==> src/rtl/leglite_fetch_if.sv <==
// rtl/leglite_fetch_if.sv - LEGLite fetch-stage bus: imem req/ack, decode valid/ready, branch redirect
interface leglite_fetch_if #(
   parameter int PC_W    = 16,
   parameter int INSTR_W = 16
);
   logic               imem_req;
   logic [PC_W-1:0]    imem_addr;
   logic               imem_ack;
   logic [INSTR_W-1:0] imem_rdata;
   logic [INSTR_W-1:0] instr;
   logic [PC_W-1:0]    instr_pc;
   logic               instr_valid;
   logic               instr_ready;
   logic               redirect;
   logic [PC_W-1:0]    redirect_pc;

   modport master (
      output imem_req, imem_addr, instr, instr_pc, instr_valid,
      input  imem_ack, imem_rdata, instr_ready, redirect, redirect_pc
   );

   modport slave (
      input  imem_req, imem_addr, instr, instr_pc, instr_valid,
      output imem_ack, imem_rdata, instr_ready, redirect, redirect_pc
   );
endinterface

==> src/rtl/leglite_fetch.sv <==
// rtl/leglite_fetch.sv - LEGLite instruction fetch stage (PC, multi-cycle imem, redirect); FETCH_PERF_EN adds perf counters
module leglite_fetch #(
   parameter int              PC_W     = 16,
   parameter int              INSTR_W  = 16,
   parameter logic [PC_W-1:0] RESET_PC = '0,
   parameter int              PC_STEP  = 2
) (
   input  logic                clock,
   input  logic                reset,
   leglite_fetch_if.master     bus
`ifdef FETCH_PERF_EN
   ,
   output logic [15:0]         perf_fetched,
   output logic [15:0]         perf_flushed
`endif
);

   typedef enum logic [1:0] {IDLE, REQ, HOLD} state_t;

   state_t             state, state_n;
   logic [PC_W-1:0]    pc, pc_n;
   logic [PC_W-1:0]    pend_pc, pend_pc_n;
   logic               pend, pend_n;
   logic [INSTR_W-1:0] instr_q, instr_n;
   logic [PC_W-1:0]    instr_pc_q, instr_pc_n;
   logic               valid_q, valid_n;

   assign bus.imem_req    = (state == REQ);
   assign bus.imem_addr   = pc;
   assign bus.instr       = instr_q;
   assign bus.instr_pc    = instr_pc_q;
   assign bus.instr_valid = valid_q;

   always_ff @(posedge clock or negedge reset) begin
      if (!reset) begin
         state      <= IDLE;
         pc         <= RESET_PC;
         pend       <= 1'b0;
         pend_pc    <= '0;
         instr_q    <= '0;
         instr_pc_q <= '0;
         valid_q    <= 1'b0;
      end else begin
         state      <= state_n;
         pc         <= pc_n;
         pend       <= pend_n;
         pend_pc    <= pend_pc_n;
         instr_q    <= instr_n;
         instr_pc_q <= instr_pc_n;
         valid_q    <= valid_n;
      end
   end

   always_comb begin
      state_n    = state;
      pc_n       = pc;
      pend_n     = pend;
      pend_pc_n  = pend_pc;
      instr_n    = instr_q;
      instr_pc_n = instr_pc_q;
      valid_n    = valid_q;
      case (state)
         IDLE: begin
            if (bus.redirect) pc_n = bus.redirect_pc;
            valid_n = 1'b0;
            state_n = REQ;
         end
         REQ: begin
            if (bus.imem_ack) begin
               // A redirect arriving with the ack beats any older pending target.
               if (bus.redirect) begin
                  pc_n   = bus.redirect_pc;
                  pend_n = 1'b0;
               end else if (pend) begin
                  pc_n   = pend_pc;
                  pend_n = 1'b0;
               end else begin
                  instr_n    = bus.imem_rdata;
                  instr_pc_n = pc;
                  pc_n       = pc + PC_W'(PC_STEP);
                  valid_n    = 1'b1;
                  state_n    = HOLD;
               end
            end else if (bus.redirect) begin
               // Address is locked while the request is in flight; remember the target.
               pend_n    = 1'b1;
               pend_pc_n = bus.redirect_pc;
            end
         end
         HOLD: begin
            if (bus.redirect) begin
               pc_n    = bus.redirect_pc;
               valid_n = 1'b0;
               state_n = REQ;
            end else if (bus.instr_ready) begin
               valid_n = 1'b0;
               state_n = REQ;
            end
         end
         default: state_n = IDLE;
      endcase
   end

`ifdef FETCH_PERF_EN
   logic fetch_evt, flush_evt;

   assign fetch_evt = (state == HOLD) && bus.instr_ready && !bus.redirect;
   assign flush_evt = ((state == REQ) && bus.imem_ack && (pend || bus.redirect)) ||
                      ((state == HOLD) && bus.redirect);

   always_ff @(posedge clock or negedge reset) begin
      if (!reset) begin
         perf_fetched <= '0;
         perf_flushed <= '0;
      end else begin
         if (fetch_evt && perf_fetched != 16'hFFFF) perf_fetched <= perf_fetched + 16'd1;
         if (flush_evt && perf_flushed != 16'hFFFF) perf_flushed <= perf_flushed + 16'd1;
      end
   end
`endif

endmodule

==> src/flat_wrapper.sv <==
// flat-port wrapper written by rule: the top's interface ports become plain ports
module leglite_fetch_flat 
#(
   parameter int              PC_W     = 16,
   parameter int              INSTR_W  = 16,
   parameter logic [PC_W-1:0] RESET_PC = '0,
   parameter int              PC_STEP  = 2
)
  (clock, reset, bus_imem_req, bus_imem_addr, bus_instr, bus_instr_pc, bus_instr_valid, bus_imem_ack, bus_imem_rdata, bus_instr_ready, bus_redirect, bus_redirect_pc);
  leglite_fetch_if #(.PC_W(PC_W), .INSTR_W(INSTR_W)) bus_i ();
  input  logic clock;
  input  logic reset;
  output wire logic [$bits(bus_i.imem_req)-1:0] bus_imem_req;
  output wire logic [$bits(bus_i.imem_addr)-1:0] bus_imem_addr;
  output wire logic [$bits(bus_i.instr)-1:0] bus_instr;
  output wire logic [$bits(bus_i.instr_pc)-1:0] bus_instr_pc;
  output wire logic [$bits(bus_i.instr_valid)-1:0] bus_instr_valid;
  input wire logic [$bits(bus_i.imem_ack)-1:0] bus_imem_ack;
  input wire logic [$bits(bus_i.imem_rdata)-1:0] bus_imem_rdata;
  input wire logic [$bits(bus_i.instr_ready)-1:0] bus_instr_ready;
  input wire logic [$bits(bus_i.redirect)-1:0] bus_redirect;
  input wire logic [$bits(bus_i.redirect_pc)-1:0] bus_redirect_pc;
  assign bus_imem_req = bus_i.imem_req;
  assign bus_imem_addr = bus_i.imem_addr;
  assign bus_instr = bus_i.instr;
  assign bus_instr_pc = bus_i.instr_pc;
  assign bus_instr_valid = bus_i.instr_valid;
  assign bus_i.imem_ack = bus_imem_ack;
  assign bus_i.imem_rdata = bus_imem_rdata;
  assign bus_i.instr_ready = bus_instr_ready;
  assign bus_i.redirect = bus_redirect;
  assign bus_i.redirect_pc = bus_redirect_pc;
  leglite_fetch #(.PC_W(PC_W), .INSTR_W(INSTR_W), .RESET_PC(RESET_PC), .PC_STEP(PC_STEP)) u_core (.clock(clock), .reset(reset), .bus(bus_i));
endmodule
==> config.mk <==
export PLATFORM = ihp-sg13g2
export DESIGN_NAME = leglite_fetch_flat
export DESIGN_NICKNAME = d
export VERILOG_FILES = /design/src/rtl/leglite_fetch_if.sv /design/src/rtl/leglite_fetch.sv /design/src/flat_wrapper.sv
export SDC_FILE = /design/constraint.sdc
export NUM_CORES = 1
export LEC_CHECK = 0
export BUFFER_PORTS_ARGS = -buffer_cell sg13g2_buf_1
export CAP_MARGIN = 20
export CORE_ASPECT_RATIO = 1.5
export CORE_MARGIN = 17
export CORE_UTILIZATION = 43
export CTS_BUF_LIST = sg13g2_buf_2
export DETAILED_ROUTE_END_ITERATION = 6
export HOLD_SLACK_MARGIN = 0.12
export PLACE_DENSITY = 0.71
export SLEW_MARGIN = 25
export SYNTH_ARGS = -nofsm -noshare
export SYNTH_HDL_FRONTEND = slang
export SYNTH_SLANG_ARGS = --single-unit
==> constraint.sdc <==
create_clock -name clock -period 3.3 [get_ports clock]
set_input_delay 0.33 -clock clock [delete_from_list [all_inputs] [get_ports clock]]
set_output_delay 0.33 -clock clock [all_outputs]
set_load 0.01 [all_outputs]
==> ihp-sg13g2_excerpts/config.mk <==
# Excerpt of ihp-sg13g2/config.mk
# The design's config.mk overrides what is set with ?=.
export DONT_USE_CELLS += \
sg13g2_lgcp_1 \
sg13g2_sighold \
sg13g2_slgcp_1 \
sg13g2_dfrbp_2
export MIN_ROUTING_LAYER    ?= Metal2
export MAX_ROUTING_LAYER    ?= Metal5
==> ihp-sg13g2_excerpts/tech.lef <==
# Excerpt of ihp-sg13g2/lef/sg13g2_tech.lef
LAYER Metal1
  TYPE ROUTING ;
  DIRECTION HORIZONTAL ;
  PITCH 0.42 ;
  WIDTH 0.16 ;
END Metal1
LAYER Metal2
  TYPE ROUTING ;
  DIRECTION VERTICAL ;
  PITCH 0.48 ;
  WIDTH 0.20 ;
END Metal2
LAYER Metal3
  TYPE ROUTING ;
  DIRECTION HORIZONTAL ;
  PITCH 0.42 ;
  WIDTH 0.20 ;
END Metal3
LAYER Metal4
  TYPE ROUTING ;
  DIRECTION VERTICAL ;
  PITCH 0.48 ;
  WIDTH 0.20 ;
END Metal4
LAYER Metal5
  TYPE ROUTING ;
  DIRECTION HORIZONTAL ;
  PITCH 0.42 ;
  WIDTH 0.20 ;
END Metal5
# Excerpt of ihp-sg13g2/lef/sg13g2_stdcell.lef
SITE CoreSite
  CLASS CORE ;
  SIZE 0.48 BY 3.78 ;
END CoreSite
==> ihp-sg13g2_excerpts/setRC.tcl <==
# Excerpt of ihp-sg13g2/setRC.tcl
# kohm/um and pF/um, for estimates until the routed wires are extracted.
set_layer_rc -layer Metal2 -resistance 2.53519E-03 -capacitance 1.69121E-04
set_layer_rc -layer Metal3 -resistance 1.54329E-03 -capacitance 1.82832E-04
set_layer_rc -layer Metal4 -resistance 6.31424E-04 -capacitance 1.66454E-04
set_layer_rc -layer Metal5 -resistance 6.84051E-04 -capacitance 8.57431E-05
set_wire_rc -signal -resistance 2.07259E-03 -capacitance 1.73072E-04
set_wire_rc -clock -resistance 2.48603E-03 -capacitance 1.44812E-04
==> ihp-sg13g2_excerpts/cells.lib <==
/* An excerpt, not the whole library; the values are those that the flow read. It holds, for a
   selection of cell families, the type with the most total area after synthesis (run 1). It also
   covers part of the worst setup path after layout (run 1). Some of that path's arcs have their
   delay table, in full. Of an arc's conditions, only those that set its delay on the path are kept.
   Further tables are examples, with their first few index points only. Other cells, attributes and
   tables are omitted. */
/* ihp-sg13g2/lib/sg13g2_stdcell_typ_1p20V_25C.lib */
library (sg13g2_stdcell_typ_1p20V_25C) {
  delay_model : table_lookup;
  capacitive_load_unit (1,pf);
  leakage_power_unit : "1pW";
  time_unit : "1ns";
  voltage_unit : "1V";
  input_threshold_pct_fall : 50;
  input_threshold_pct_rise : 50;
  nom_temperature : 25;
  nom_voltage : 1.2;
  output_threshold_pct_fall : 50;
  output_threshold_pct_rise : 50;
  slew_lower_threshold_pct_fall : 20;
  slew_lower_threshold_pct_rise : 20;
  slew_upper_threshold_pct_fall : 80;
  slew_upper_threshold_pct_rise : 80;
  operating_conditions (sg13g2_stdcell_typ_1p20V_25C) {
    process : 1;
    temperature : 25;
    voltage : 1.2;
  }
  lu_table_template (TIMING_DELAY_7x7ds1) {
    variable_1 : input_net_transition;
    variable_2 : total_output_net_capacitance;
  }
  power_lut_template (passive_POWER_7x1ds1) {
    variable_1 : input_transition_time;
  }
  cell (sg13g2_a21oi_1) {
    area : 9.072;
    cell_leakage_power : 114.477;
    pin (Y) {
      direction : "output";
      function : "!((A1*A2)+B1)";
    }
    pin (A1) {
      direction : "input";
      capacitance : 0.00301392;
    }
    pin (A2) {
      direction : "input";
      capacitance : 0.00304949;
    }
    pin (B1) {
      direction : "input";
      capacitance : 0.00287829;
    }
  }
  cell (sg13g2_buf_8) {
    area : 23.5872;
    cell_leakage_power : 692.69;
    pin (X) {
      direction : "output";
      function : "A";
    }
    pin (A) {
      direction : "input";
      capacitance : 0.00856578;
    }
  }
  cell (sg13g2_dfrbpq_1) {
    area : 48.9888;
    cell_leakage_power : 510.516;
    pin (Q) {
      direction : "output";
      function : "IQ";
      timing () {
        related_pin : "CLK";
        timing_sense : non_unate;
        timing_type : rising_edge;
        cell_rise (TIMING_DELAY_7x7ds1) {
          index_1 ("0.0186, 0.0966, 0.174, 0.3294, 0.6408, 1.263, 2.5074");
          index_2 ("0.001, 0.0234, 0.039, 0.0648, 0.108, 0.18, 0.3");
          values ( \
            "0.156312, 0.221556, 0.264872, 0.336742, 0.456284, 0.655461, 0.98727", \
            "0.193883, 0.259702, 0.303134, 0.374646, 0.494267, 0.693571, 1.02603", \
            "0.219552, 0.28525, 0.328671, 0.400172, 0.519756, 0.718981, 1.05283", \
            "0.258003, 0.323679, 0.367198, 0.438686, 0.558207, 0.75734, 1.0894", \
            "0.313349, 0.378983, 0.422406, 0.494019, 0.613563, 0.812697, 1.14462", \
            "0.389671, 0.455303, 0.498808, 0.570266, 0.689911, 0.889149, 1.22102", \
            "0.492522, 0.55849, 0.601935, 0.673454, 0.793027, 0.992345, 1.32417" \
          );
        }
      }
    }
    pin (CLK) {
      direction : "input";
      capacitance : 0.00276968;
      internal_power () {
        rise_power (passive_POWER_7x1ds1) {
          index_1 ("0.0186, 0.0966, 0.174");
          values ( \
            "0.0110468, 0.0106605, 0.0106869" \
          );
        }
      }
    }
    pin (D) {
      direction : "input";
      capacitance : 0.00141962;
    }
    pin (RESET_B) {
      direction : "input";
      capacitance : 0.00508666;
    }
    ff (IQ,IQN) {
      clear : "RESET_B'";
      clocked_on : "CLK";
      next_state : "D";
    }
  }
  cell (sg13g2_mux2_1) {
    area : 18.144;
    cell_leakage_power : 246.339;
    pin (X) {
      direction : "output";
      function : "(!S*A0)+(S*A1)";
      timing () {
        related_pin : "S";
        timing_sense : negative_unate;
        timing_type : combinational;
        when : "(A0 * !A1)";
        cell_fall (TIMING_DELAY_7x7ds1) {
          index_1 ("0.0186, 0.0966, 0.174, 0.3294, 0.6408, 1.263, 2.5074");
          index_2 ("0.001, 0.0234, 0.039, 0.0648, 0.108, 0.18, 0.3");
          values ( \
            "0.138607, 0.204684, 0.240811, 0.299048, 0.395457, 0.555442, 0.821987", \
            "0.171992, 0.237997, 0.274246, 0.332492, 0.428918, 0.58914, 0.855724", \
            "0.193266, 0.259153, 0.295551, 0.353757, 0.450214, 0.610351, 0.876965", \
            "0.223782, 0.289763, 0.326061, 0.384371, 0.480781, 0.640974, 0.90745", \
            "0.268417, 0.334422, 0.370815, 0.429111, 0.525507, 0.685743, 0.952196", \
            "0.330238, 0.396961, 0.433315, 0.491585, 0.588106, 0.748273, 1.01484", \
            "0.412935, 0.481315, 0.517845, 0.576458, 0.672935, 0.833431, 1.0999" \
          );
        }
      }
    }
    pin (A0) {
      direction : "input";
      capacitance : 0.00278055;
    }
    pin (A1) {
      direction : "input";
      capacitance : 0.00288461;
    }
    pin (S) {
      direction : "input";
      capacitance : 0.00505031;
    }
  }
  cell (sg13g2_nor2b_1) {
    area : 9.072;
    pin (Y) {
      direction : "output";
      function : "!(A+!B_N)";
      timing () {
        related_pin : "B_N";
        timing_sense : positive_unate;
        timing_type : combinational;
        cell_rise (TIMING_DELAY_7x7ds1) {
          index_1 ("0.0186, 0.0966, 0.174, 0.3294, 0.6408, 1.263, 2.5074");
          index_2 ("0.001, 0.0234, 0.039, 0.0648, 0.108, 0.18, 0.3");
          values ( \
            "0.0718906, 0.203199, 0.292994, 0.441362, 0.689935, 1.10338, 1.79305", \
            "0.105429, 0.236985, 0.327056, 0.475574, 0.724119, 1.13847, 1.82787", \
            "0.126989, 0.258726, 0.348764, 0.49739, 0.746092, 1.15988, 1.85035", \
            "0.15766, 0.290193, 0.380441, 0.529099, 0.777586, 1.19165, 1.88131", \
            "0.199678, 0.335331, 0.425212, 0.574097, 0.822785, 1.23694, 1.92687", \
            "0.257633, 0.399417, 0.489182, 0.638048, 0.887326, 1.3009, 1.99071", \
            "0.33249, 0.488753, 0.578974, 0.728364, 0.977157, 1.39116, 2.08124" \
          );
        }
      }
    }
    pin (A) {
      direction : "input";
      capacitance : 0.00292348;
    }
    pin (B_N) {
      direction : "input";
      capacitance : 0.00226593;
    }
  }
  cell (sg13g2_o21ai_1) {
    area : 9.072;
    cell_leakage_power : 126.64;
    pin (Y) {
      direction : "output";
      function : "!((A1+A2)*B1)";
    }
    pin (A1) {
      direction : "input";
      capacitance : 0.00337155;
    }
    pin (A2) {
      direction : "input";
      capacitance : 0.0033406;
    }
    pin (B1) {
      direction : "input";
      capacitance : 0.00320963;
    }
  }
}
# Word level (Yosys, flattened, before mapping)
# Cells that the tools add are included.
[word_totals] reg_bits=68 output_inout_bits=50
[classes] add_sub_neg=1 bitwise_logic=3 reduce_logical=11 n_mux=19 eq_ne=7
[op_table] cell="$mux 16" n=4
[op_table] cell="$pmux 16 s2" n=1
[op_table] cell="$add 16x2->16 const B" n=1
[op_table] cell="$mux 2" n=5
[op_table] cell="$reduce_and 4->1" n=2
[op_table] cell="$mux 1" n=7
[op_table] cell="$pmux 2 s3" n=1
[op_table] cell="$reduce_and 3->1" n=2
[op_table] cell="$reduce_and 5->1" n=1
[op_table] cell="$ne 2x1->1 const B" n=2
[op_table] cell="$ne 2x2->1 const B" n=2
[op_table] cell="$reduce_bool 2->1" n=2
[op_table] cell="$ne 3x3->1 const B" n=1
[op_table] cell="$not 1->1" n=3
[op_table] cell="$pmux 1 s3" n=1
[op_table] cell="$reduce_bool 3->1" n=1
[op_table] cell="$eq 2x1->1 const B" n=1
[op_table] cell="$eq 2x2->1 const B" n=1
[op_table] cell="$logic_not 2->1" n=1
[op_table] cell="$reduce_and 2->1" n=1
[op_table] cell="$reduce_or 2->1" n=1

# Depth between registers and ports, before layout
# Gate-level depths: netlist (run 1).
[depth] depth_word=5 ltp_mapped=7 mapped_depth_nobuf=5

# Least setup slack after synthesis (run 1)
# No wires, ideal clock.
[synth_path] path_kind="flip-flop to flip-flop" startpoint="reg u_core.state[0]" endpoint="reg u_core.instr_pc_q[7] (netlist: u_core.bus.instr_pc[7])" n_path_buf=3 path_stages_with_launch=8 synth_period_minus_slack_ns=1.091 setup_time_ns=0.123 path_slack_ns=2.209 t_required_ns=3.177 t_arrival_ns=0.968 path_cell_list="dfrbpq_1 nor2b_1 buf_4 nand2_2 nor2_2 buf_8 buf_8 mux2_2"
[synth_via] elab_chain_len=2
[synth_rtl] item="from (decl)" line_no="leglite_fetch.sv:20" source="state_t state, state_n;"
[synth_rtl] item="from (signal assigned)" line_no="leglite_fetch.sv:44" source="state <= state_n;"
[synth_rtl] item="$eq 2x1->1"
[synth_rtl] item="net bus_imem_req" line_no="flat_wrapper.sv:13" source="output wire logic [$bits(bus_i.imem_req)-1:0] bus_imem_req;"
[synth_rtl] item="$reduce_and 4->1 (no line)"
[synth_rtl] item="to (signal assigned)" line_no="leglite_fetch.sv:49" source="instr_pc_q <= instr_pc_n;"
[synth_rtl] item="to (decl)" line_no="leglite_fetch.sv:25" source="logic [PC_W-1:0] instr_pc_q, instr_pc_n;"
# The timed path passes the listed nets, and every way through them passes these cells.
# A chain may end at the register's enable or synchronous reset.

# Worst setup path in the final report (run 1)
[layout_path] startpoint="reg u_core.state[0]" endpoint="reg u_core.instr_q[4] (netlist: u_core.bus.instr[4])"
[layout_via] elab_chain_len=2
[layout_rtl] item="$eq 2x1->1" line_no="leglite_fetch.sv:62" source="case (state)"
[layout_rtl] item="$reduce_and 4->1 (no line)"
[layout_rtl] item="to (signal assigned)" line_no="leglite_fetch.sv:48" source="instr_q <= instr_n;"
[layout_rtl] item="to (decl)" line_no="leglite_fetch.sv:24" source="logic [INSTR_W-1:0] instr_q, instr_n;"
# Every way passes these cells.

# The excerpt's cells in the synthesized netlist (run 1)
[synth_cells_by_type] lib_cell="dfrbpq_1" n=68 total_area_um2=3331.2
[synth_cells_by_type] lib_cell="mux2_1" n=49 total_area_um2=889.1
[synth_cells_by_type] lib_cell="o21ai_1" n=25 total_area_um2=226.8
[synth_cells_by_type] lib_cell="buf_8" n=6 total_area_um2=141.5
[synth_cells_by_type] lib_cell="a21oi_1" n=14 total_area_um2=127.0
[synth_cells_by_type] lib_cell="nor2b_1" n=1 total_area_um2=9.1
[synth_cells_by_type] lib_cell="other types (24)" n=110 total_area_um2=1092.0
[synth_cells_by_type] lib_cell="all cells" n=273 total_area_um2=5816.7

# Slew, load and delay along the final worst setup path (run 1)
# With extracted wires. A load is pins plus wire; the timer also models wire resistance, so a delay can differ from the table's value at that load.
[layout_launch] path_kind="flip-flop to flip-flop" launch_clk_at_ns=0.3331
[layout_arcs] lib_cell="dfrbpq_1" arc="CLK -> Q" edge_in_out="rise -> rise" input_wire_delay_ns=0.0000 input_slew_ns=0.0684 fanout=5 output_load_pF=0.0200 cell_delay_ns=0.2356
[layout_arcs] lib_cell="nor2b_1" arc="B_N -> Y" edge_in_out="rise -> rise" input_wire_delay_ns=0.0003 input_slew_ns=0.0885 fanout=3 output_load_pF=0.0112 cell_delay_ns=0.1618
[layout_arcs] lib_cell="buf_1" arc="A -> X" edge_in_out="rise -> rise" input_wire_delay_ns=0.0001 input_slew_ns=0.1084 fanout=8 output_load_pF=0.0339 cell_delay_ns=0.1818
[layout_arcs] lib_cell="nand2_2" arc="B -> Y" edge_in_out="rise -> fall" input_wire_delay_ns=0.0004 input_slew_ns=0.1440 fanout=7 output_load_pF=0.0269 cell_delay_ns=0.1353
[layout_arcs] lib_cell="nor2_2" arc="B -> Y" edge_in_out="fall -> rise" input_wire_delay_ns=0.0002 input_slew_ns=0.1016 fanout=7 output_load_pF=0.0380 cell_delay_ns=0.1786
[layout_arcs] lib_cell="buf_1" arc="A -> X" edge_in_out="rise -> rise" input_wire_delay_ns=0.0003 input_slew_ns=0.1743 fanout=7 output_load_pF=0.0415 cell_delay_ns=0.2206
[layout_arcs] lib_cell="buf_1" arc="A -> X" edge_in_out="rise -> rise" input_wire_delay_ns=0.0013 input_slew_ns=0.1745 fanout=8 output_load_pF=0.0527 cell_delay_ns=0.2521
[layout_arcs] lib_cell="mux2_1" arc="S -> X" edge_in_out="rise -> fall" input_wire_delay_ns=0.0011 input_slew_ns=0.2195 fanout=1 output_load_pF=0.0053 cell_delay_ns=0.2148
[layout_path_end] t_arrival_ns=1.9175 t_required_ns=3.5112 path_slack_ns=1.5937

==> results of run 1 <==
## power breakdown
group	switching, W	internal, W
clock network	0.000188	0.000111
registers	0.000161	0.00162
logic	0.000387	0.000358
## flip-flops by register name, summed over array words and instances, names as in the netlist
| register | flops |
|---|---|
| u_core.state | 2 |
| u_core.pend_pc | 16 |
| u_core.bus.instr_valid | 1 |
| u_core.bus.instr | 16 |
| u_core.pend | 1 |
| u_core.bus.imem_addr | 16 |
| u_core.bus.instr_pc | 16 |
## metal layers
metal,wire length [um],share of wire,vias to the layer above,global-route usage
Metal1,-,-,1266,-
Metal2,5970,0.56,1045,0.173
Metal3,4380,0.41,32,0.0971
Metal4,264,0.025,0,0.000402
Metal5,0,0,-,0
## final cells by class
| type | instances | area, um^2 | share of cell area |
|---|---|---|---|
| clock inverter | 12 | 65.3 | 0.00992 |
| multi-input combinational | 176 | 2150 | 0.326 |
| inverter | 12 | 65.3 | 0.00992 |
| timing repair buffer | 113 | 820 | 0.125 |
| sequential | 68 | 3330 | 0.506 |
| clock buffer | 17 | 154 | 0.0234 |
## kinds of logic after synthesis
| kind of cell | synth area share |
|---|---|
| flip-flops | 0.573 |
| AND/OR/NAND/NOR | 0.107 |
| AO/OA/AOI/OAI | 0.106 |
| multiplexers | 0.156 |
| buffers and inverters | 0.0577 |
## cell usage after synthesis (all sizes together)
cell type	number
nand2	12
dfrbpq	68
and4	1
a22oi	7
buf	17
and3	5
and2	3
inv	12
or2	1
nand3b	1
a21o	8
nand3	4
nor2b	1
nor4	2
nand4	4
mux2	50
a221oi	6
o21ai	25
nor3	6
a21oi	14
nor2	19
or3	1
or4	1
nand2b	5
## per-stage QoR
step                      hold slack [ps]  utilization  total power, W  instances  setup WS, ps
after floorplan                       292            -         0.00228        273          2210
after global placement                293        0.481         0.00254        369          1690
after detailed placement              295        0.481         0.00256        369          1590
after CTS                             163        0.498         0.00285        398          1570
after global routing                  130        0.498         0.00299        398          1410
final                                 183        0.498         0.00282        398          1590
## worst paths after layout
path | from | endpoint
setup / recovery | u_core.state[0] | u_core.bus.instr[4]
max in group asynchronous | reset | u_core.pend_pc[15]
setup reg to reg | u_core.state[0] | u_core.bus.instr[4]
hold / removal | bus_imem_rdata[0] | u_core.bus.instr[0]
min in group asynchronous | reset | u_core.bus.instr[14]
hold reg to reg | u_core.bus.instr_valid | u_core.bus.instr_valid
==> out/qor.txt, run 1 <==
Outcome = finished, violations left
Failing checks = max-fanout violations
Crit path DAT = 1920 ps
Crit path required time = 3510 ps
Final-report setup violation count = 0
Clk root buf = buf_2
Leading cell type in the layout, fill and taps excluded = buf_1
Leading area contributor after synthesis = dfrbpq_1
Post-DP Area = 6370 um^2
Leak = 443 nW
Fillers = 765
PD cells = 428 nW/um^2
Critical Path End Type = register
Cts repair resizes = 0
DRC viols = 0
TritonCTS Buffers = 17
Total GRT Usage = 0.0659
Initial Utilization = 0.440
Slew @ Worst Pin = 515 ps
Max stage delay on crit path = 250 ps
I/O Buffers = 86
RSZ-0062 raised after global routing = false
Die Width = 129 um
Htree depth = 4
Path length in cells of the critical path = 7
Die Y = 176 um
Yosys warning total = 1
Area grow syn2layout = 13.2%
Critical Path, Cell by Cell = nor2b_1 -> buf_1 -> nand2_2 -> nor2_2 -> buf_1 -> buf_1 -> mux2_1
Final Hold Fails = 0
Layout cell share with drive strength beyond 1 = 0.0578
Initial DRC count = 151
GRT overflow = 0
CTS tree = built
Crit path launch type = register
Largest net degree at the start of global routing = 17
Layout Skew = 13.7 ps
Remaining antenna violation count = 0
Mapped Area = 5820 um^2
Slowest CP cell = buf_1
Antenna violations before repair = 0
Clock latency on the worst-skew pair = 330 ps
Post-synth top area share = 0.573
Cells on worst reg2reg path = 7
Final TNS setup = 0 ps
Layout Nets = 425
Max-cap violations = 0
Average instance area after synthesis = 21.3 um^2
Register area share after synthesis = 0.573
# clock sinks = 68
Post-CTS Setup Bufs = 0
Final Cell Area = 6590 um^2
Synthesized flop and latch total = 68
Largest cells by area after synthesis = dfrbpq_1, mux2_1, o21ai_1
Worst-path clk slew = 70 ps
Crit Path Max Fanout = 8
Min Clock Period, post-route = 1710 ps
Hpwl dp = 8610 um
Die ar. = 22,800 um^2
Netlist cell types = 30
Worst path bufs/invs = 3
Crit path kind = reg -> reg
RD Place Congestion = 0.480
Max-Slew Margin vs Limit = 0.795
Hold path depth = 2
Net Count, Synth = 310
Number of global-route vias before repair = 2,437
Vias/cell = 5.89
I/O pin cnt = 87
Antenna fix cells = 0
Worst min path class = in -> reg
CTS max path bufs = 2
Top cell by count, worst path = buf_1
Top Family by Delay on Critical Path = buffers and inverters
Cts hold-fix bufs = 0
WL final = 10,600 um
Well-Tap Cells = 0
Mapped Cells = 273
Most frequent cells in the layout = buf_1, dfrbpq_1, mux2_1, o21ai_1, inv_1
Worst vdd ir = 3840 uV
Max-fanout violation count = 1
Drt first pass iters = 4
Fmax = 586 MHz
Via count = 2,343
Row count = 37
Max-slew violation count = 0
First-pass GRT wire length = 16,100 um
Final worst-path cycle share = 0.517
Routed WL per cell = 26.7 um
Floorplan core area = 13,200 um^2
Register-to-register setup slack = 1590 ps
No activity file was read; power rests on OpenSTA's default activity.
==> run 2: changes to the inputs <==
--- a/config.mk
+++ b/config.mk
@@ -13,7 +13,7 @@
 export CTS_BUF_LIST = sg13g2_buf_2
 export DETAILED_ROUTE_END_ITERATION = 6
 export HOLD_SLACK_MARGIN = 0.12
-export PLACE_DENSITY = 0.71
+export PLACE_DENSITY = 0.73
 export SLEW_MARGIN = 25
 export SYNTH_ARGS = -nofsm -noshare
 export SYNTH_HDL_FRONTEND = slang
==> constraint.sdc (replaced) <==
create_clock -name clock -period 1.4 [get_ports clock]
set_input_delay 0.14 -clock clock [delete_from_list [all_inputs] [get_ports clock]]
set_output_delay 0.14 -clock clock [all_outputs]
set_load 0.01 [all_outputs]
==> run 2 against run 1 <==
  * The flow still finishes with violations (max-fanout violations)
  * Power is 140% higher
  * Largest power group unchanged
  * Cell count increased by 16%
  * Worst hold slack gained 140 ps
  * Flip-flop and latch count stayed put
==> out/qor.txt, run 2 (same netlist as run 1, synthesis figures left out) <==
RD Place Congestion = 0.479 (about the same)
Antenna fix cells = 0 (unchanged)
Number of global-route vias before repair = 2,765 (+13%)
Hold WS = 321 ps (+139 ps)
I/O pin cnt = 87 (unchanged)
Top Family by Delay on Critical Path = buffers and inverters
Max-cap violations = 0 (unchanged)
Max-fanout violation count = 1 (unchanged)
RSZ-0062 raised after global routing = false
Max-Slew Margin vs Limit = 0.851 (+0.0564)
Slowest CP cell = dlygate4sd3_1
Area grow syn2layout = 28.4%
Drt first pass iters = 4 (unchanged)
R2R Path End = u_core.state[0]
PD cells = 923 nW/um^2 (+120%)
Leak = 405 nW (-8.6%)
Metal2 WL = 6460 um (+8.2%)
Well-Tap Cells = 0 (unchanged)
Final-report setup violation count = 0 (unchanged)
RR Startpoint = u_core.state[1]
Clock latency on the worst-skew pair = 330 ps (about the same)
Max stage delay on crit path = 400 ps (+150 ps)
Critical Path End Type = register
Worst vdd ir = 6090 uV (+59%)
Clk root buf = buf_2
Cells on worst reg2reg path = 5 (-2)
Initial Utilization = 0.440 (unchanged)
Critical Path, Cell by Cell = dlygate4sd3_1 -> buf_1 -> nor3_2 -> dlygate4sd3_1 -> a21oi_1 -> dlygate4sd3_1
Die Width = 129 um (unchanged)
Die ar. = 22,800 um^2 (unchanged)
WL final = 11,800 um (+11%)
DRC viols = 0 (unchanged)
Metal4 WL post-DR = 587 um (+120%)
Top cell by count, worst path = dlygate4sd3_1
Total GRT Usage = 0.0740 (+0.00813)
Hold path depth = 1 (-1)
I/O Buffers = 86 (unchanged)
Hpwl dp = 9040 um (+5.0%)
Layout cell share with drive strength beyond 1 = 0.0756 (+0.0178)
Die Y = 176 um (unchanged)
Routed wl Metal3 = 4760 um (+8.6%)
Outcome = finished, violations left
Remaining antenna violation count = 0 (unchanged)
Crit Path Max Fanout = 6 (-2)
Worst path bufs/invs = 4 (+1)
TritonCTS Buffers = 17 (unchanged)
Most frequent cells in the layout = buf_1, dfrbpq_1, mux2_1, dlygate4sd3_1, o21ai_1
Setup crit start = bus_redirect
Via count = 2,712 (+16%)
Routed WL per cell = 25.5 um (-4.4%)
# clock sinks = 68 (unchanged)
Failing checks = max-fanout violations
Layout Skew = 11.4 ps (-2.24 ps)
Crit path required time = 1620 ps (-1890 ps)
Largest net degree at the start of global routing = 17 (unchanged)
Max-slew violation count = 0 (unchanged)
Register-to-register setup slack = 80 ps (-1510 ps)
CTS max path bufs = 2 (unchanged)
Row count = 37 (unchanged)
Final Power = 0.00689 W (+140%)
Path length in cells of the critical path = 6 (-1)
Worst min path class = reg -> reg
Slew @ Worst Pin = 374 ps (-142 ps)
Floorplan core area = 13,200 um^2 (unchanged)
Final Hold Fails = 0 (unchanged)
Final TNS setup = 0 ps (unchanged)
Min Clock Period, post-route = 1350 ps
Fillers = 717 (-6.3%)
Hold_sp = u_core.bus.instr_pc[0]
Crit path kind = in -> reg
Antenna violations before repair = 0 (unchanged)
Critical path endpoint = u_core.state[0]
Leading cell type in the layout, fill and taps excluded = buf_1
Htree depth = 4 (unchanged)
Fmax = 742 MHz
First-pass GRT wire length = 18,300 um (+14%)
Final worst-path cycle share = 0.963
Crit path DAT = 1570 ps (-350 ps)
Initial DRC count = 154 (+2.0%)
CTS tree = built
Vias/cell = 5.86 (-0.50%)
Worst-path clk slew = 70 ps (about the same)
Crit path launch type = primary input
Layout Nets = 490 (+15%)
GRT overflow = 0 (unchanged)
-- run 2: cell count changes in the layout (fill, tap and decap cells not counted), sizes merged --
cell	before	now
dlygate4sd3	0	38
buf	130	157
-- run 2: metrics by stage --
step                      setup slack (ps)  instances   util  area [um^2]
after floorplan                        309        273      -         5820
after global placement                 147        395  0.500         6610
after detailed placement               127        396  0.500         6620
after CTS                             15.9        463  0.564         7460
after global routing                  10.6        463  0.565         7470
final                                 51.8        463  0.565         7470
-- run 2: how the worst min path moves through the flow --
stage | to | slack [ps]
after floorplan | u_core.pend | 220
after global placement | u_core.bus.instr_valid | 290
after detailed placement | u_core.bus.instr_valid | 300
after CTS | u_core.bus.instr_valid | 310
after global routing | u_core.bus.instr[13] | 300
final | u_core.bus.instr_pc[0] | 320
-- run 2: final cells by class --
cell class	instances	area, um^2	area share
Sequential cell	68	3330	0.446
Multi-Input combinational cell	176	2160	0.289
Timing Repair Buffer	178	1690	0.226
Clock buffer	17	154	0.0207
Clock inverter	12	65.3	0.00875
Inverter	12	65.3	0.00875
-- run 2: power by group --
group	switching (W)	internal, W
registers	0.000374	0.00381
clock network	0.000448	0.000261
logic	0.00101	0.000991
-- run 2: worst register-to-register path: stages, from the launching register on --
cell and delay (ps):
dfrbpq_1 220, inv_1 60, nor3_2 120, dlygate4sd3_1 400
a21oi_1 30, dlygate4sd3_1 380
-- run 2: routing by layer --
layer,global-route usage,up-vias,share of wire
Metal4,0,0,0.050
Metal1,-,1401,-
Metal5,0,-,0
Metal3,0.104,69,0.40
Metal2,0.202,1242,0.55
-- run 2: what timing repair did --
| item | 4_1_cts | 5_1_grt |
|---|---|---|
| setup buffers | 0 | 0 |
| hold endpoints to repair | 54 | 0 |
| hold buffers | 38 | 0 |
| endpoints found under the setup margin | 0 | 7 |
| resized for setup | 0 | 2 |
==> run 3: changes to the inputs <==
--- a/config.mk
+++ b/config.mk
@@ -9,11 +9,11 @@
 export CAP_MARGIN = 20
 export CORE_ASPECT_RATIO = 1.5
 export CORE_MARGIN = 17
-export CORE_UTILIZATION = 43
+export CORE_UTILIZATION = 49
 export CTS_BUF_LIST = sg13g2_buf_2
 export DETAILED_ROUTE_END_ITERATION = 6
 export HOLD_SLACK_MARGIN = 0.12
-export PLACE_DENSITY = 0.73
+export PLACE_DENSITY = 0.82
 export SLEW_MARGIN = 25
 export SYNTH_ARGS = -nofsm -noshare
 export SYNTH_HDL_FRONTEND = slang
==> run 3 against run 2 <==
  * Non-clock buffer count down 11
  * Largest power group unchanged
  * Power down 0.13%
  * Die area down 9.5%
  * Wire length up 3.5%
  * Highest routed layer unchanged
  * Sequential share of layout area up 0.54 points
  * The flow still finishes with violations (max-fanout violations)
  * Critical path depth down 1
==> out/qor.txt, run 3 (same netlist as run 1, synthesis figures left out) <==
Outcome = finished, violations left
Failing checks = max-fanout violations
Critical Path End Type = register
Drt first pass iters = 5 (+1)
Final worst-path cycle share = 0.932 (-0.0314)
Slew @ Worst Pin = 372 ps (-1.68 ps)
Routed WL per cell = 27.0 um (+6.0%)
GRT overflow = 0 (unchanged)
Layout Nets = 479 (-2.2%)
Die ar. = 20,600 um^2 (-9.5%)
Max stage delay on crit path = 380 ps (-20 ps)
Worst min path class = reg -> reg
Final Hold Fails = 0 (unchanged)
Largest net degree at the start of global routing = 17 (unchanged)
DRC viols = 0 (unchanged)
Initial Utilization = 0.512 (+0.0726)
WL final = 12,200 um (+3.5%)
Total GRT Usage = 0.0839 (+0.00994)
RD Place Congestion = 0.522 (+8.8%)
RSZ-0062 raised after global routing = false
Row count = 34 (-8.1%)
Final Util = 0.650 (+0.0854)
Most frequent cells in the layout = buf_1, dfrbpq_1, mux2_1, dlygate4sd3_1, o21ai_1
Final-report setup violation count = 0 (unchanged)
Htree depth = 4 (unchanged)
Crit Path Max Fanout = 7 (+1)
CTS max path bufs = 2 (unchanged)
Clock latency on the worst-skew pair = 330 ps (about the same)
Max-Slew Margin vs Limit = 0.852 (about the same)
I/O Buffers = 86 (unchanged)
CTS tree = built
Max-cap violations = 0 (unchanged)
Clk root buf = buf_2
PD cells = 933 nW/um^2 (+1.1%)
Slowest CP cell = dlygate4sd3_1
Floorplan core area = 11,400 um^2 (-14%)
First-pass GRT wire length = 19,100 um (+4.3%)
Final TNS setup = 0 ps (unchanged)
# clock sinks = 68 (unchanged)
Number of global-route vias before repair = 2,770 (+0.18%)
Vias/cell = 6.09 (+4.0%)
Crit path launch type = register
Via count = 2,753 (+1.5%)
Cells after DPL = 383 (-3.3%)
Worst vdd ir = 6150 uV (+1.1%)
I/O pin cnt = 87 (unchanged)
Worst-path clk slew = 70 ps (about the same)
Remaining antenna violation count = 0 (unchanged)
Die Y = 167 um (-5.1%)
Area grow syn2layout = 26.8%
Leading cell type in the layout, fill and taps excluded = buf_1
Crit path DAT = 1520 ps (-50 ps)
Hpwl dp = 9030 um (about the same)
Layout cell share with drive strength beyond 1 = 0.0752 (-0.000373)
Crit path required time = 1620 ps (about the same)
Final WS setup = 95.7 ps (+43.9 ps)
Non-Filler Instances = 452 (-2.4%)
Antenna fix cells = 0 (unchanged)
Leak = 303 nW (-25%)
Crit path kind = reg -> reg
Fmax = 767 MHz (+3.4%)
Critical Path, Cell by Cell = inv_1 -> nand2_1 -> o21ai_1 -> a21oi_1 -> dlygate4sd3_1
Placement Setup Slack = 143 ps (+16.5 ps)
Die Width = 123 um (-4.7%)
Min Clock Period, post-route = 1300 ps (-43.9 ps)
Max-slew violation count = 0 (unchanged)
Initial DRC count = 236 (+53%)
TritonCTS Buffers = 17 (unchanged)
Layout Skew = 10.9 ps (-0.588 ps)
Max-fanout violation count = 1 (unchanged)
Well-Tap Cells = 0 (unchanged)
Antenna violations before repair = 0 (unchanged)
## run 3: what timing repair did
item,4_1_cts,5_1_grt
setup buffers,0,2
endpoints found under the setup margin,0,6
gates resized for setup,0,3
hold endpoints to repair,50,0
hold buffers,38,0
## run 3: through the flow
| step | cell area (um^2) | total power [W] | hold WS (ps) |
|---|---|---|---|
| after floorplan | 5820 | 0.00538 | 220 |
| after global placement | 6510 | 0.00601 | 286 |
| after detailed placement | 6510 | 0.00611 | 303 |
| after CTS | 7350 | 0.00688 | 321 |
| after global routing | 7380 | 0.00726 | 319 |
| final | 7380 | 0.00688 | 322 |
## run 3: routing by layer
| layer | track usage | wire length [um] |
|---|---|---|
| Metal5 | 0 | 0 |
| Metal3 | 0.108 | 4640 |
| Metal2 | 0.246 | 6950 |
| Metal4 | 0 | 629 |
## run 3: report_power, final
part / internal [W] / switching (W)
Combinational: 0.000958 / 0.00102
Sequential: 0.00381 / 0.000381
Clock: 0.000261 / 0.000458
Total: 0.00503 / 0.00186
## run 3: final timing paths
check / start / end / slack, ps / depth (start not counted)
max: u_core.pend / u_core.state[0] / 100 / 5
min: u_core.bus.instr_valid / u_core.bus.instr_valid / 320 / 2
max reg2reg: u_core.pend / u_core.state[0] / 100 / 5
min reg2reg: u_core.bus.instr_valid / u_core.bus.instr_valid / 320 / 2
max in group asynchronous: reset / u_core.pend_pc[6] / 530 / 4
min in group asynchronous: reset / u_core.bus.imem_addr[7] / 480 / 2
## run 3: final cells by class
cell class	count	area, um^2
Fill cell	521	3970
Timing Repair Buffer	167	1600
Sequential cell	68	3330
Inverter	12	65.3
Clock buffer	17	154
Clock inverter	12	65.3
Multi-Input combinational cell	176	2160
## run 3: critical path: cells and delay by family (launching register included)
family	cells	cell delay, ps
buffers and inverters	2	560
DFF	1	240
AOI/OAI and AO/OA	2	210
and+or+nand+nor	1	180
